<file path="src/rtl/fnd_scan_ctrl.sv">
// Four-digit multiplexed display controller: captures a 14-bit binary value,
// converts it to BCD by serial double-dabble and scans the digits out one per slot.
module fnd_scan_ctrl #(
  parameter int unsigned SCAN_DIV = 100000
) (
  input  logic        i_clk,
  input  logic        i_rst_n,
  input  logic [13:0] i_value,
  input  logic        i_load,
  input  logic        i_blank_en,
  output logic [3:0]  o_bcd,
  output logic [3:0]  o_com,
  output logic        o_busy,
  output logic        o_done
);

  localparam int unsigned DIV_W = $clog2(SCAN_DIV);

  typedef enum logic [1:0] {
    S_IDLE = 2'd0,
    S_CONV = 2'd1,
    S_DONE = 2'd2
  } state_t;

  state_t             state_q,   state_d;
  logic [3:0]         bit_cnt_q, bit_cnt_d;
  logic [13:0]        shift_q,   shift_d;
  logic [15:0]        bcd_q,     bcd_d;
  logic [15:0]        disp_q,    disp_d;
  logic [DIV_W-1:0]   div_q,     div_d;
  logic [1:0]         idx_q,     idx_d;
  logic [3:0]         bcd_out_q, bcd_out_d;
  logic [3:0]         com_q,     com_d;
  logic               busy_q,    busy_d;
  logic               done_q,    done_d;
  logic [15:0]        bcd_adj_s;
  logic [15:0]        bcd_next_s;
  logic [3:0]         digit_s;
  logic               blank_s;

  function automatic logic [3:0] add3(input logic [3:0] d);
    logic [3:0] r;
    if (d >= 4'd5) begin
      r = d + 4'd3;
    end else begin
      r = d;
    end
    return r;
  endfunction

  // Conversion FSM: next state, working registers and the display latch.
  always_comb begin
    state_d    = state_q;
    bit_cnt_d  = bit_cnt_q;
    shift_d    = shift_q;
    bcd_d      = bcd_q;
    disp_d     = disp_q;
    bcd_adj_s  = {add3(bcd_q[15:12]), add3(bcd_q[11:8]), add3(bcd_q[7:4]), add3(bcd_q[3:0])};
    bcd_next_s = {bcd_adj_s[14:0], shift_q[13]};
    case (state_q)
      S_IDLE: begin
        if (i_load) begin
          shift_d   = (i_value > 14'd9999) ? 14'd9999 : i_value;
          bcd_d     = 16'd0;
          bit_cnt_d = 4'd0;
          state_d   = S_CONV;
        end else begin
          state_d   = S_IDLE;
        end
      end
      S_CONV: begin
        bcd_d     = bcd_next_s;
        shift_d   = {shift_q[12:0], 1'b0};
        bit_cnt_d = bit_cnt_q + 4'd1;
        // The final shift result goes straight to the display so it lands with DONE.
        if (bit_cnt_q == 4'd13) begin
          disp_d  = bcd_next_s;
          state_d = S_DONE;
        end else begin
          state_d = S_CONV;
        end
      end
      S_DONE:  state_d = S_IDLE;
      default: state_d = S_IDLE;
    endcase
    busy_d = (state_d != S_IDLE);
    done_d = (state_d == S_DONE);
  end

  // Scan divider, slot index and the registered digit/common outputs.
  always_comb begin
    if (div_q == DIV_W'(SCAN_DIV - 1)) begin
      div_d = '0;
      idx_d = idx_q + 2'd1;
    end else begin
      div_d = div_q + DIV_W'(1);
      idx_d = idx_q;
    end
    digit_s = disp_d[{idx_d, 2'b00} +: 4];
    case (idx_d)
      2'd1:    blank_s = i_blank_en && (disp_d[15:4]  == 12'd0);
      2'd2:    blank_s = i_blank_en && (disp_d[15:8]  == 8'd0);
      2'd3:    blank_s = i_blank_en && (disp_d[15:12] == 4'd0);
      default: blank_s = 1'b0;
    endcase
    if (blank_s) begin
      com_d     = 4'b1111;
      bcd_out_d = 4'd0;
    end else begin
      com_d     = ~(4'b0001 << idx_d);
      bcd_out_d = digit_s;
    end
  end

  // State register with synchronous active-low reset.
  always_ff @(posedge i_clk) begin
    if (!i_rst_n) begin
      state_q   <= S_IDLE;
      bit_cnt_q <= 4'd0;
      shift_q   <= 14'd0;
      bcd_q     <= 16'd0;
      disp_q    <= 16'd0;
      div_q     <= '0;
      idx_q     <= 2'd0;
      bcd_out_q <= 4'd0;
      com_q     <= 4'b1111;
      busy_q    <= 1'b0;
      done_q    <= 1'b0;
    end else begin
      state_q   <= state_d;
      bit_cnt_q <= bit_cnt_d;
      shift_q   <= shift_d;
      bcd_q     <= bcd_d;
      disp_q    <= disp_d;
      div_q     <= div_d;
      idx_q     <= idx_d;
      bcd_out_q <= bcd_out_d;
      com_q     <= com_d;
      busy_q    <= busy_d;
      done_q    <= done_d;
    end
  end

  assign o_bcd  = bcd_out_q;
  assign o_com  = com_q;
  assign o_busy = busy_q;
  assign o_done = done_q;

endmodule

</file>
<file path="config.mk">
export PLATFORM = ihp-sg13g2
export DESIGN_NAME = fnd_scan_ctrl
export DESIGN_NICKNAME = d
export VERILOG_FILES = /design/src/rtl/fnd_scan_ctrl.sv
export SDC_FILE = /design/constraint.sdc
export NUM_CORES = 1
export LEC_CHECK = 0
export ABC_AREA = 0
export BUFFER_PORTS_ARGS = -buffer_cell sg13g2_buf_4
export CAP_MARGIN = 5
export CORE_ASPECT_RATIO = 0.5
export CORE_MARGIN = 20
export CORE_UTILIZATION = 35
export DETAILED_ROUTE_END_ITERATION = 10
export PLACE_DENSITY = 0.6
export SLEW_MARGIN = 20
export SYNTH_ARGS = -nofsm -noshare
export SYNTH_HDL_FRONTEND = slang
export SYNTH_SLANG_ARGS = --single-unit
</file>
<file path="constraint.sdc">
create_clock -name i_clk -period 2.1 [get_ports i_clk]
set_clock_uncertainty 0.05 [all_clocks]
set_input_delay 0.42 -clock i_clk [delete_from_list [all_inputs] [get_ports i_clk]]
set_output_delay 0.42 -clock i_clk [all_outputs]
set_load 0.005 [all_outputs]
</file>
<file path="ihp-sg13g2_excerpts/config.mk">
# From ihp-sg13g2/config.mk (excerpt)
# The design's config.mk overrides what is set with ?=.
export DONT_USE_CELLS += \
sg13g2_lgcp_1 \
sg13g2_sighold \
sg13g2_slgcp_1 \
sg13g2_dfrbp_2
export IO_PLACER_V ?= Metal2
export IO_PLACER_H ?= Metal3
export CORE_MARGIN ?= 17.5
export PLACE_DENSITY ?= 0.65
export MIN_ROUTING_LAYER    ?= Metal2
export MAX_ROUTING_LAYER    ?= Metal5
</file>
<file path="ihp-sg13g2_excerpts/tech.lef">
# From ihp-sg13g2/lef/sg13g2_tech.lef (excerpt)
LAYER Metal2
  TYPE ROUTING ;
  DIRECTION VERTICAL ;
  PITCH 0.48 ;
  WIDTH 0.20 ;
END Metal2
LAYER Metal3
  TYPE ROUTING ;
  DIRECTION HORIZONTAL ;
  PITCH 0.42 ;
  WIDTH 0.20 ;
END Metal3
LAYER Metal4
  TYPE ROUTING ;
  DIRECTION VERTICAL ;
  PITCH 0.48 ;
  WIDTH 0.20 ;
END Metal4
LAYER Metal5
  TYPE ROUTING ;
  DIRECTION HORIZONTAL ;
  PITCH 0.42 ;
  WIDTH 0.20 ;
END Metal5
# From ihp-sg13g2/lef/sg13g2_stdcell.lef (excerpt)
SITE CoreSite
  CLASS CORE ;
  SIZE 0.48 BY 3.78 ;
END CoreSite
</file>
<file path="ihp-sg13g2_excerpts/setRC.tcl">
# From ihp-sg13g2/setRC.tcl (excerpt)
# Resistance in kohm and capacitance in pF, per um of wire. Final timing uses extracted values instead.
set_layer_rc -layer Metal2 -resistance 2.53519E-03 -capacitance 1.69121E-04
set_layer_rc -layer Metal3 -resistance 1.54329E-03 -capacitance 1.82832E-04
set_layer_rc -layer Metal4 -resistance 6.31424E-04 -capacitance 1.66454E-04
set_layer_rc -layer Metal5 -resistance 6.84051E-04 -capacitance 8.57431E-05
set_wire_rc -signal -resistance 2.07259E-03 -capacitance 1.73072E-04
set_wire_rc -clock -resistance 2.48603E-03 -capacitance 1.44812E-04
</file>
<file path="ihp-sg13g2_excerpts/cells.lib">
/* An excerpt, not the whole library; the values are those that the flow read. Cells: for some kinds
   of gate, the type with the most total area after synthesis of the first run. Some cells of the
   worst setup path after synthesis of the first run are included. Delay tables are given for some
   arcs of that path. Of an arc's conditions, only those that set its delay on the path are kept.
   Other cells, attributes and tables are omitted. */
/* ihp-sg13g2/lib/sg13g2_stdcell_typ_1p20V_25C.lib */
library (sg13g2_stdcell_typ_1p20V_25C) {
  delay_model : table_lookup;
  capacitive_load_unit (1,pf);
  leakage_power_unit : "1pW";
  time_unit : "1ns";
  voltage_unit : "1V";
  nom_temperature : 25;
  nom_voltage : 1.2;
  operating_conditions (sg13g2_stdcell_typ_1p20V_25C) {
    process : 1;
    temperature : 25;
    voltage : 1.2;
  }
  lu_table_template (TIMING_DELAY_7x7ds1) {
    variable_1 : input_net_transition;
    variable_2 : total_output_net_capacitance;
  }
  cell (sg13g2_buf_16) {
    area : 45.36;
    pin (X) {
      direction : "output";
      function : "A";
      timing () {
        related_pin : "A";
        timing_sense : positive_unate;
        timing_type : combinational;
        cell_rise (TIMING_DELAY_7x7ds1) {
          index_1 ("0.0186, 0.0966, 0.174, 0.3294, 0.6408, 1.263, 2.5074");
          index_2 ("0.001, 0.3744, 0.624, 1.0368, 1.728, 2.88, 4.8");
          values ( \
            "0.0559696, 0.129942, 0.174003, 0.246122, 0.366899, 0.567565, 0.901839", \
            "0.09361, 0.168776, 0.212744, 0.284899, 0.405533, 0.606663, 0.940961", \
            "0.118026, 0.195208, 0.238981, 0.311206, 0.431669, 0.632459, 0.966917", \
            "0.153532, 0.234971, 0.278392, 0.350112, 0.470125, 0.670778, 1.00496", \
            "0.20233, 0.294003, 0.336776, 0.408536, 0.527923, 0.72739, 1.06152", \
            "0.267844, 0.375442, 0.419163, 0.490642, 0.60992, 0.808407, 1.14129", \
            "0.357741, 0.487835, 0.534002, 0.609052, 0.728364, 0.926306, 1.25873" \
          );
        }
      }
    }
    pin (A) {
      direction : "input";
      capacitance : 0.0170499;
      rise_capacitance : 0.0173358;
      fall_capacitance : 0.016764;
    }
  }
  cell (sg13g2_dfrbpq_1) {
    area : 48.9888;
    cell_leakage_power : 510.516;
    pin (Q) {
      direction : "output";
      function : "IQ";
    }
    pin (CLK) {
      direction : "input";
      capacitance : 0.00276968;
      rise_capacitance : 0.00296935;
      fall_capacitance : 0.00253673;
    }
    pin (D) {
      direction : "input";
      capacitance : 0.00141962;
      rise_capacitance : 0.00140953;
      fall_capacitance : 0.00142972;
    }
    pin (RESET_B) {
      direction : "input";
      capacitance : 0.00508666;
      rise_capacitance : 0.00509659;
      fall_capacitance : 0.00507838;
    }
    ff (IQ,IQN) {
      clear : "RESET_B'";
      clocked_on : "CLK";
      next_state : "D";
    }
  }
  cell (sg13g2_mux2_1) {
    area : 18.144;
    cell_leakage_power : 246.339;
    pin (X) {
      direction : "output";
      function : "(!S*A0)+(S*A1)";
    }
    pin (A0) {
      direction : "input";
      capacitance : 0.00278055;
      rise_capacitance : 0.00282301;
      fall_capacitance : 0.00273808;
    }
    pin (A1) {
      direction : "input";
      capacitance : 0.00288461;
      rise_capacitance : 0.0029269;
      fall_capacitance : 0.00284232;
    }
    pin (S) {
      direction : "input";
      capacitance : 0.00505031;
      rise_capacitance : 0.00509659;
      fall_capacitance : 0.00500403;
    }
  }
  cell (sg13g2_mux4_1) {
    area : 38.1024;
    pin (X) {
      direction : "output";
      function : "(A0*(!S0*!S1))+(A1*(S0*!S1))+(A2*(!S0*S1))+(A3*(S0*S1))";
      timing () {
        related_pin : "S1";
        timing_sense : positive_unate;
        timing_type : combinational;
        when : "(!A1 * A3 * S0)";
        cell_rise (TIMING_DELAY_7x7ds1) {
          index_1 ("0.0186, 0.0966, 0.174, 0.3294, 0.6408, 1.263, 2.5074");
          index_2 ("0.001, 0.0234, 0.039, 0.0648, 0.108, 0.18, 0.3");
          values ( \
            "0.0714862, 0.151422, 0.196118, 0.268271, 0.388302, 0.58796, 0.920707", \
            "0.103251, 0.183296, 0.228265, 0.300632, 0.420646, 0.62035, 0.952918", \
            "0.123719, 0.20492, 0.25008, 0.322731, 0.442776, 0.642655, 0.975288", \
            "0.151927, 0.23645, 0.281738, 0.354364, 0.474943, 0.674875, 1.00739", \
            "0.190877, 0.283406, 0.328524, 0.401289, 0.521714, 0.72145, 1.05466", \
            "0.242441, 0.349965, 0.397112, 0.470307, 0.589741, 0.790534, 1.12287", \
            "0.310828, 0.439547, 0.492397, 0.568034, 0.689024, 0.890243, 1.22302" \
          );
        }
      }
    }
    pin (A0) {
      direction : "input";
      capacitance : 0.0027824;
      rise_capacitance : 0.00282588;
      fall_capacitance : 0.00273892;
    }
    pin (A1) {
      direction : "input";
      capacitance : 0.00275974;
      rise_capacitance : 0.00280055;
      fall_capacitance : 0.00271894;
    }
    pin (A2) {
      direction : "input";
      capacitance : 0.00278105;
      rise_capacitance : 0.0028228;
      fall_capacitance : 0.0027393;
    }
    pin (A3) {
      direction : "input";
      capacitance : 0.00284281;
      rise_capacitance : 0.00288339;
      fall_capacitance : 0.00280222;
    }
    pin (S0) {
      direction : "input";
      capacitance : 0.00824878;
      rise_capacitance : 0.00983066;
      fall_capacitance : 0.0066669;
    }
    pin (S1) {
      direction : "input";
      capacitance : 0.00501805;
      rise_capacitance : 0.0050733;
      fall_capacitance : 0.0049628;
    }
  }
  cell (sg13g2_nor2_1) {
    area : 7.2576;
    cell_leakage_power : 82.9235;
    pin (Y) {
      direction : "output";
      function : "!(A+B)";
    }
    pin (A) {
      direction : "input";
      capacitance : 0.00304068;
      rise_capacitance : 0.00301218;
      fall_capacitance : 0.00306918;
    }
    pin (B) {
      direction : "input";
      capacitance : 0.00291906;
      rise_capacitance : 0.00299277;
      fall_capacitance : 0.00284534;
    }
  }
  cell (sg13g2_nor2b_2) {
    area : 12.7008;
    pin (Y) {
      direction : "output";
      function : "!(A+!B_N)";
      timing () {
        related_pin : "B_N";
        timing_sense : positive_unate;
        timing_type : combinational;
        cell_rise (TIMING_DELAY_7x7ds1) {
          index_1 ("0.0186, 0.0966, 0.174, 0.3294, 0.6408, 1.263, 2.5074");
          index_2 ("0.001, 0.0468, 0.078, 0.1296, 0.216, 0.36, 0.6");
          values ( \
            "0.0785573, 0.213982, 0.30378, 0.452294, 0.700361, 1.11411, 1.80351", \
            "0.116584, 0.252127, 0.34221, 0.490906, 0.739416, 1.15316, 1.84362", \
            "0.14183, 0.278166, 0.368214, 0.51686, 0.765546, 1.17908, 1.86885", \
            "0.178896, 0.316831, 0.406917, 0.555457, 0.803968, 1.21797, 1.90772", \
            "0.230183, 0.372619, 0.462722, 0.611102, 0.859727, 1.27363, 1.96328", \
            "0.299348, 0.451771, 0.541562, 0.690273, 0.938432, 1.35275, 2.04218", \
            "0.39223, 0.563752, 0.653312, 0.801278, 1.05065, 1.46385, 2.15312" \
          );
        }
      }
    }
    pin (A) {
      direction : "input";
      capacitance : 0.00567165;
      rise_capacitance : 0.00582798;
      fall_capacitance : 0.00551533;
    }
    pin (B_N) {
      direction : "input";
      capacitance : 0.00268047;
      rise_capacitance : 0.00272502;
      fall_capacitance : 0.00263592;
    }
  }
}
</file>
* Cells and area after synthesis of the first run, for the excerpt's cell types *
cells by type
  cell                           number  area (µm²)
  dfrbpq_1                       80      3919.1
  nor2_1                         76      551.6
  mux2_1                         18      326.6
  mux4_1                         4       152.4
  buf_16                         1       45.4
  nor2b_2                        1       12.7
  types not in the excerpt (27)  301     2909.4
  all cells                      481     7917.2

* Slew, load and delay along the worst setup path after synthesis of the first run *
Ideal clock, no wire load.

start of the path
  path kind = register -> register
  clock arrival at the launching flip-flop = 0.0000 ns

arcs
  cell      pins      edge in and out  slew at the input (ns)  load capacitance (pF)  arc delay (ns)  arrival at the output (ns)
  dfrbpq_1  CLK to Q  rise to rise     0.0000                  0.0087                 0.1698          0.1698
  buf_8     A to X    rise to rise     0.0467                  0.0243                 0.0787          0.2484
  nor2b_2   B_N to Y  rise to rise     0.0268                  0.0087                 0.1054          0.3538
  buf_8     A to X    rise to rise     0.0559                  0.0258                 0.0837          0.4375
  and4_1    C to X    rise to rise     0.0280                  0.0087                 0.1677          0.6052
  buf_8     A to X    rise to rise     0.0613                  0.0275                 0.0870          0.6923
  buf_16    A to X    rise to rise     0.0291                  0.0502                 0.0708          0.7630
  mux4_1    S1 to X   rise to rise     0.0268                  0.0060                 0.0926          0.8557
  nor2_1    B to Y    rise to fall     0.0468                  0.0025                 0.0337          0.8894
  or3_1     B to X    fall to fall     0.0248                  0.0030                 0.1369          1.0263
  a221oi_1  A2 to Y   fall to rise     0.0344                  0.0014                 0.1284          1.1547

at the end point
  arrival time = 1.1547 ns
  required time = 1.9116 ns
  slack = 0.7569 ns

==> results_dict.tcl, run 1 <==
set metrics [dict create \
    p_per_area_nw_per_um2 410 \
    leakagePower_uw 0.815 \
    cts_tree "built" \
    clk_path_buf_depth 2 \
    via_per_inst 5.86 \
    cp_slowest_cell "and4_1" \
    seqCellArea_um2 3920 \
    worstMarginPinSlew_ns 0.339 \
    finalSetupViolations 0 \
    finalSetupTns_ns 0 \
    cp-endpoint "o_bcd[3]" \
    vias 3490 \
    cpPeakStageDelay_ns 0.30 \
    die_x_um 253 \
    reg2regPathDepth 7 \
    final.min_clock_period_ns 1.65 \
    die_h_um 146 \
    max_freq_mhz 607 \
    cts_buffers 17 \
    period_share_pct 78.5 \
    core_area_um2 21700 \
    routed_wirelength_um 13600 \
    finalHoldViolCount 0 \
    cts_root_buf "buf_8" \
    antenna_found_initial 0 \
    cp_num_buf_inv 1 \
    n_tap_cell 0 \
    cap_violations 0 \
    start_util_pct 36.6 \
    drtPass1Iterations 5 \
    yosysTopAreaCellShare_pct 49.5 \
    cp-start-kind "register" \
    drive_above_1_share_pct 7.55 \
    endpoint_kind "register" \
    final_antenna_net_count 0 \
    track_usage_pct 5.03 \
    drcViolationCount 0 \
    ys_ff_latch 80 \
    postLayoutCellArea_um2 9440 \
    postPlaceCellArea_um2 8690 \
    slew_violations 0 \
    cts_resized 0 \
    die-area_um2 37000 \
    hold_class "primary input to register" \
    clk_pin_slew_worst_paths_ns 0.03 \
    grt_max_degree 17 \
    io_buffers 27 \
    yosys_most_used_dff "dfrbpq_1" \
    critPathRequiredTime_ns 2.23 \
    ir_drop_uv 12100 \
    syn_inst 481 \
    grt_pass1_vias 3487 \
    dp_hpwl_um 10500 \
    multi_input_area_um2 3430 \
    r2r_end "o_bcd[3]" \
    top_level_ports 28 \
    diodes 0 \
    synth_warnings 1 \
    fin_total_pwr_uw 3870 \
    post-place-cells 579 \
    rsz0062_at_grt "false" \
    synthToLayoutAreaGrowth_pct 19.2 \
    nFillCells 1289 \
    r2r_start "state_q[0]" \
    clock_sinks 80 \
    layout.nets 616 \
    wl_per_cell_um 22.8 \
    cp_num_cells 7 \
    synth_cell_types 33 \
    synth.most_common_cell "dfrbpq_1" \
    relSlewSlack_pct 86.5 \
    cpLargestDelayFamily "simple AND/OR/NAND/NOR gates" \
    num_rows 27 \
    startpoint "state_q[0]" \
    synth_area_leaders "dfrbpq_1 50%, nor2_1 7.0%, mux2_1 4.1%" \
    synth_seq_area_share_pct 49.5 \
    crit_fanout 8 \
    drv_fanout 1 \
    htree_levels 4 \
    violations "fanout limit" \
    synth.largest_area_cell "dfrbpq_1" \
    syn_area_um2 7920 \
    hold_buffers 0 \
    worst_ep_arrival_time_ns 1.77 \
    run_status "finished, violations left" \
    grt_overflow 0 \
    place.gp.congestion 0.470 \
    post-cts-setup-buffers 0 \
    path_cells "nor2b_2 > and4_1 > buf_1 > mux2_1 > mux2_1 > o21ai_1 > nor3_1" \
    cpMostUsedCell "mux2_1" \
    clock_latency_ns 0.29 \
    crit_type "register to register" \
    r2r_slack_ns 0.45 \
    syn_avg_cell_area_um2 16.5 \
    grt_pass1_wl_um 21800 \
    drt_iter0_drc 163 \
    instances_no_fill 596 \
    synth_common_cells "80 x dfrbpq_1, 76 x nor2_1, 32 x a21oi_1" \
]
## per-stage QoR
| step | hold WS, ns | worst slack, ns | utilization, % |
|---|---|---|---|
| global placement | 0.238 | 0.521 | 40.1 |
| CTS | 0.236 | 0.475 | 43.6 |
| detailed placement | 0.246 | 0.466 | 40.1 |
| global route | 0.235 | 0.342 | 43.6 |
| finish | 0.251 | 0.452 | 43.6 |
| floorplan | 0.224 | 0.757 | - |
## worst register-to-register path: cells and delay by family, from the launching register on
family                 cells  stage delay [ns]
and+or+nand+nor            3             0.58
muxes                      2             0.34
DFF                        1             0.25
buffers and inverters      1             0.21
AOI/OAI and AO/OA          1             0.10
## state kept, by name, indices dropped and copies added, names as in the netlist, 4 cells and up
signal and count:
o_com 4, div_q 17, bit_cnt_q 4, bcd_q 16, o_bcd 4, shift_q 14
disp_q 16
## power breakdown
group	switching, µW	internal (µW)	total [µW]
clock	498	1140	1640
combinational	81.3	45.7	127
sequential	14.9	2090	2110
total	594	3270	3870
## cell families (layout without fill, tap and decap cells)
kind of cell	Yosys count	count (layout)	synth area share (%)
compound gates	92	92	11.5
xor+xnor	21	21	3.85
buf+inv	64	100	7.10
flops	80	80	49.5
mux	22	22	6.05
other cells	1	80	0.0917
simple gates	201	201	21.9
## how the worst min path moves through the flow
stage / from / to / slack, ns / depth (start not counted)
2_1_floorplan: div_q[16] / div_q[16] / 0.22 / 2
3_3_place_gp: div_q[16] / div_q[16] / 0.24 / 2
3_5_place_dp: div_q[16] / div_q[16] / 0.25 / 2
4_1_cts: i_value[11] / shift_q[11] / 0.24 / 3
5_1_grt: i_value[11] / shift_q[11] / 0.24 / 3
6_report: i_value[11] / shift_q[11] / 0.25 / 3
## routing by layer
metal / vias to the layer above / routed length [µm] / GRT usage, %
Metal1: 1872 / - / -
Metal2: 1560 / 7480 / 12.8
Metal5: - / 2 / 0
Metal3: 56 / 5880 / 7.92
Metal4: 2 / 207 / 0
## cell usage in the layout, fill, tap and decap left out, drive strengths merged, types with 11 or more instances in the layout
master,instances
a22oi,23
buf,79
inv,21
dfrbpq,80
xor2,11
nor2,76
a21oi,32
tiehi,80
mux2,18
nand3,30
nor3,12
and2,11
nand2,23
o21ai,29
## cell type report
type,instances,area share (%)
Sequential cell,80,41.5
Multi-Input combinational cell,336,36.3
Clock buffer,17,7.94
Timing Repair Buffer,62,6.84
Tie cell,80,6.15
Inverter,21,1.21
Power figures use the tool's default switching activity.
==> run 2, diff against run 1 <==
ABC_AREA = 1   (was 0)
PLACE_DENSITY = 0.62   (was 0.6)
clock period = 1.3 ns   (was 2.1 ns; I/O delays follow)
==> run 2 against run 1 <==
Effect of this change:
- critical path depth grew 3
- synthesized area is 8.0% lower
- critical endpoint is now div_q[16]
- critical path type unchanged
- first-iteration DRC count increased by 15%
- sequential share of layout area is 3.6 points lower
- cell count rose by 27%
- via count grew 7.7%
- the run ends with fanout limit, setup timing unresolved
- clock-buffer cell count is 14 higher
==> results_dict.tcl, run 2 <==
set metrics [dict create \
    finalSetupViolations 14 \
    whs_path_depth 3 \
    postPlaceCellArea_um2 9010 \
    antenna_found_initial 0 \
    grt_max_degree 17 \
    clock_sinks 80 \
    postLayoutCellArea_um2 10300 \
    htree_levels 4 \
    drt_iter0_drc 188 \
    drive_above_1_share_pct 16.4 \
    yosysTopAreaCellShare_pct 53.8 \
    syn_area_um2 7290 \
    run_status "finished, violations left" \
    synth_area_leaders "dfrbpq_1 54%, nand2_1 7.9%, nor2_1 6.3%" \
    top_register "div_q" \
    die_x_um 244 \
    wl_per_cell_um 18.0 \
    synth.largest_area_cell "dfrbpq_1" \
    cts_buffers 17 \
    ir_drop_uv 16100 \
    synth_common_cells "80 x dfrbpq_1, 79 x nand2_1, 63 x nor2_1" \
    diodes 0 \
    r2r_end "div_q[16]" \
    syn_inst 482 \
    clk_pin_slew_worst_paths_ns 0.03 \
    crit_fanout 4 \
    use_metal2_pct 13.9 \
    rsz0062_at_grt "true" \
    cts_tree "built" \
    synth_seq_area_share_pct 53.8 \
    syn_avg_cell_area_um2 15.1 \
    start_util_pct 36.4 \
    clock_latency_ns 0.29 \
    max_freq_mhz 661 \
    final_antenna_net_count 0 \
    slew_violations 0 \
    drtPass1Iterations 4 \
    die_h_um 142 \
    vias 3759 \
    cap_violations 0 \
    routed_wirelength_um 13600 \
    endpoint_kind "register" \
    synthToLayoutAreaGrowth_pct 41.9 \
    clk_path_buf_depth 2 \
    track_usage_pct 5.59 \
    yosys_most_used_dff "dfrbpq_1" \
    place.gp.congestion 0.489 \
    post-route-util_pct 51.7 \
    via_per_inst 4.96 \
    drv_fanout 1 \
    largest_register_ff_count 17 \
    layout_setup_ws_ns -0.212 \
    relSlewSlack_pct 90.8 \
    grt_overflow 0 \
    final.min_clock_period_ns 1.51 \
    reg2regPathDepth 10 \
    synth.most_common_cell "dfrbpq_1" \
    finalSetupTns_ns -1.81 \
    worstMarginPinSlew_ns 0.231 \
    min_to "shift_q[5]" \
    worst_ep_arrival_time_ns 1.64 \
    leakagePower_uw 0.659 \
    num_rows 26 \
    synth_warnings 1 \
    finalHoldViolCount 0 \
    hold_class "primary input to register" \
    n_tap_cell 0 \
    busiest_layer "Metal2" \
    r2r_slack_ns -0.21 \
    r2r_start "div_q[1]" \
    metal4_usage_pct 0 \
    grt_pass1_wl_um 22400 \
    io_buffers 27 \
    die-area_um2 34700 \
    final_common_cell "buf_1" \
    cts_root_buf "buf_8" \
    crit_type "register to register" \
    core_area_um2 20000 \
    grt_pass1_vias 3890 \
    critPathRequiredTime_ns 1.42 \
    ys_ff_latch 80 \
    top_level_ports 28 \
    p_per_area_nw_per_um2 621 \
    gr-usage-metal3_pct 9.05 \
    period_share_pct 116 \
    layout.nets 764 \
    final_cell_mix "146 x buf_1, 80 x tiehi, 76 x dfrbpq_1, 74 x nand2_1, 53 x nor2_1" \
    reg_top3 "div_q: 17 flops, bcd_q: 16 flops, disp_q: 16 flops" \
    synth_cell_types 31 \
    drcViolationCount 0 \
    cp-start-kind "register" \
    violations "fanout limit, setup timing" \
    dp_hpwl_um 10200 \
    hold_buffers 0 \
    hold_start "i_value[5]" \
]
[run 2: worst max-delay path by stage]
stage	from	to	cells after the start	slack (ns)
6_report	div_q[1]	div_q[16]	10	-0.21
5_1_grt	div_q[2]	div_q[16]	10	-0.34
4_1_cts	div_q[0]	div_q[16]	10	-0.15
3_5_place_dp	div_q[5]	o_com[3]	11	-0.15
3_3_place_gp	div_q[5]	o_com[2]	11	-0.13
2_1_floorplan	bit_cnt_q[0]	o_com[1]	11	-0.02
[run 2: repair_timing]
item,4_1_cts,5_1_grt
setup buffers,32,15
endpoints found under the setup margin,14,30
gates resized for setup,27,25
pin swaps,12,11
[run 2: per-layer routing]
metal	wire length [µm]	up-vias
Metal5	0	-
Metal4	286	0
Metal3	5810	58
Metal2	7530	1619
Metal1	-	2082
[run 2: cell type report]
type,count,area (µm²)
inverters,60,359
clock buffers,31,851
tie cells,80,581
multi-input cells,328,3010
flip-flops and latches,80,3930
repair buffers,179,1610
fillers,1172,9660
[run 2: cell families after synthesis]
group	share of synthesized area (%)
buf+inv	6.55
xor+xnor	1.59
flops	53.8
mux	0.249
other cells	0.0996
simple gates	28.1
compound gates	9.65
[run 2: worst max-delay path: stages, from the launching register on]
cell,delay (ns)
dfrbpq_2,0.19
nand2_2,0.06
nor3_2,0.10
buf_1,0.10
nand4_1,0.15
nor3_2,0.17
nand4_1,0.15
nor3_2,0.20
nand2_2,0.10
nand2b_2,0.04
nor2b_2,0.09
[run 2: where the power goes]
part / switching, µW / internal (µW) / total [µW]
logic: 141 / 90.6 / 231
clock network: 839 / 1960 / 2800
registers: 13.2 / 3380 / 3390
total: 993 / 5430 / 6420
[run 2: metrics by stage]
stage | power (µW) | hold WS (ns) | setup slack (ns) | cells
6_report | 6420 | 0.0909 | -0.212 | 758
5_1_grt | 6610 | 0.0857 | -0.343 | 758
4_1_cts | 6460 | 0.0725 | -0.145 | 754
3_5_place_dp | 3640 | 0.244 | -0.147 | 691
3_3_place_gp | 3630 | 0.241 | -0.132 | 691
2_1_floorplan | 3540 | 0.208 | -0.0237 | 561
==> run 3, diff against run 2 <==
ABC_AREA = 0   (was 1)
==> run 3 against run 2 <==
Effect of this change:
- the run ends with fanout limit unresolved
- routed wire length rose by 3.4%
- sequential share of layout area increased by 0.45 points
- cell count down 11%
- flip-flop and latch count unchanged
==> results_dict.tcl, run 3 (same netlist as run 1, synthesis figures left out) <==
set metrics [dict create \
    clk_path_buf_depth 2 \
    grt_pass1_vias 3812 \
    hold_buffers 0 \
    cap_violations 0 \
    worst_ep_arrival_time_ns 1.43 \
    top_level_ports 28 \
    diodes 0 \
    vias 3652 \
    worstMarginPinSlew_ns 0.275 \
    drcViolationCount 0 \
    synthToLayoutAreaGrowth_pct 28.9 \
    layout.nets 695 \
    endpoint_kind "register" \
    top_register "div_q" \
    critPathRequiredTime_ns 1.43 \
    final_common_cell "buf_1" \
    die_h_um 146 \
    ir_drop_uv 21000 \
    cts_root_buf "buf_8" \
    wl_metal4_um 209 \
    rsz0062_at_grt "true" \
    cts_buffers 17 \
    die_x_um 253 \
    violations "fanout limit" \
    drtPass1Iterations 4 \
    place.gp.congestion 0.467 \
    grt_max_degree 17 \
    die-area_um2 37000 \
    max_freq_mhz 770 \
    finalSetupViolations 0 \
    layout_setup_ws_ns 0.000678 \
    antenna_found_initial 0 \
    wl_metal2_um 8080 \
    post-place-cells 647 \
    drv_fanout 1 \
    pre_cts_ws_ns -0.0389 \
    clock_latency_ns 0.30 \
    fin_total_pwr_uw 6250 \
    via_per_inst 5.41 \
    finalHoldViolCount 0 \
    final_antenna_net_count 0 \
    io_buffers 27 \
    cp-start-kind "register" \
    slew_violations 0 \
    final_cell_mix "91 x buf_1, 80 x dfrbpq_1, 80 x tiehi, 76 x nor2_1, 31 x a21oi_1" \
    wl_metal3_um 5770 \
    clk_pin_slew_worst_paths_ns 0.03 \
    grt_overflow 0 \
    drive_above_1_share_pct 11.7 \
    crit_type "register to register" \
    track_usage_pct 5.28 \
    core_area_um2 21700 \
    clock_sinks 80 \
    period_share_pct 99.9 \
    post-route-util_pct 47.1 \
    final.min_clock_period_ns 1.30 \
    hold_class "primary input to register" \
    drt_iter0_drc 320 \
    wl_per_cell_um 20.9 \
    num_rows 27 \
    p_per_area_nw_per_um2 613 \
    largest_register_ff_count 17 \
    cts_tree "built" \
    run_status "finished, violations left" \
    instances_no_fill 675 \
    start_util_pct 36.6 \
    routed_wirelength_um 14100 \
    dp_hpwl_um 10900 \
    htree_levels 4 \
    leakagePower_uw 0.775 \
    relSlewSlack_pct 89.0 \
    crit_fanout 8 \
    n_tap_cell 0 \
    reg_top3 "div_q: 17 flops, bcd_q: 16 flops, disp_q: 16 flops" \
    grt_pass1_wl_um 22900 \
]
[run 3: final cells by class]
| class | instances | area, µm² |
|---|---|---|
| tie cells | 80 | 581 |
| fillers | 1276 | 11400 |
| repair buffers | 141 | 1360 |
| flip-flops and latches | 80 | 3920 |
| clock buffers | 17 | 749 |
| inverters | 21 | 114 |
| multi-input cells | 336 | 3480 |
[run 3: critical path, stage by stage (launching register included)]
cell and delay [ns]:
dfrbpq_1 0.18, nor2b_2 0.12, and4_2 0.24, buf_8 0.11, mux2_1 0.17, mux2_1 0.12, o21ai_1 0.12, nor3_2 0.07
[run 3: metal layers]
layer	up-vias	global-route usage (%)	part of all wire, %
Metal1	2031	-	-
Metal2	1576	13.7	57
Metal3	43	8.11	41
Metal4	2	0	1.5
Metal5	-	0	0.23
[run 3: timing repair]
action	4_1_cts	5_1_grt
setup buffers	2	9
endpoints found under the setup margin	7	31
resized for setup	4	18
pin swaps	4	22
[run 3: power breakdown]
part | switching (µW) | internal [µW] | total, µW
logic | 146 | 95.1 | 241
registers | 16.1 | 3380 | 3390
clock network | 781 | 1840 | 2620
[run 3: through the flow]
stage	TNS (ns)	hold slack, ns	instance area (µm²)
floorplan	-0.00716	0.224	8490
global placement	-0.00955	0.246	9270
detailed placement	-0.114	0.247	9270
CTS	0	0.0786	10100
global route	-0.563	0.0836	10200
finish	0	0.0945	10200
[run 3: worst paths after layout]
kind,endpoint,start,cells past startpoint,slack (ns)
max,o_bcd[3],bit_cnt_q[2],7,0.0007
min,shift_q[12],i_value[12],3,0.09
max reg2reg,o_bcd[3],bit_cnt_q[2],7,0.0007
min reg2reg,shift_q[1],shift_q[1],2,0.25
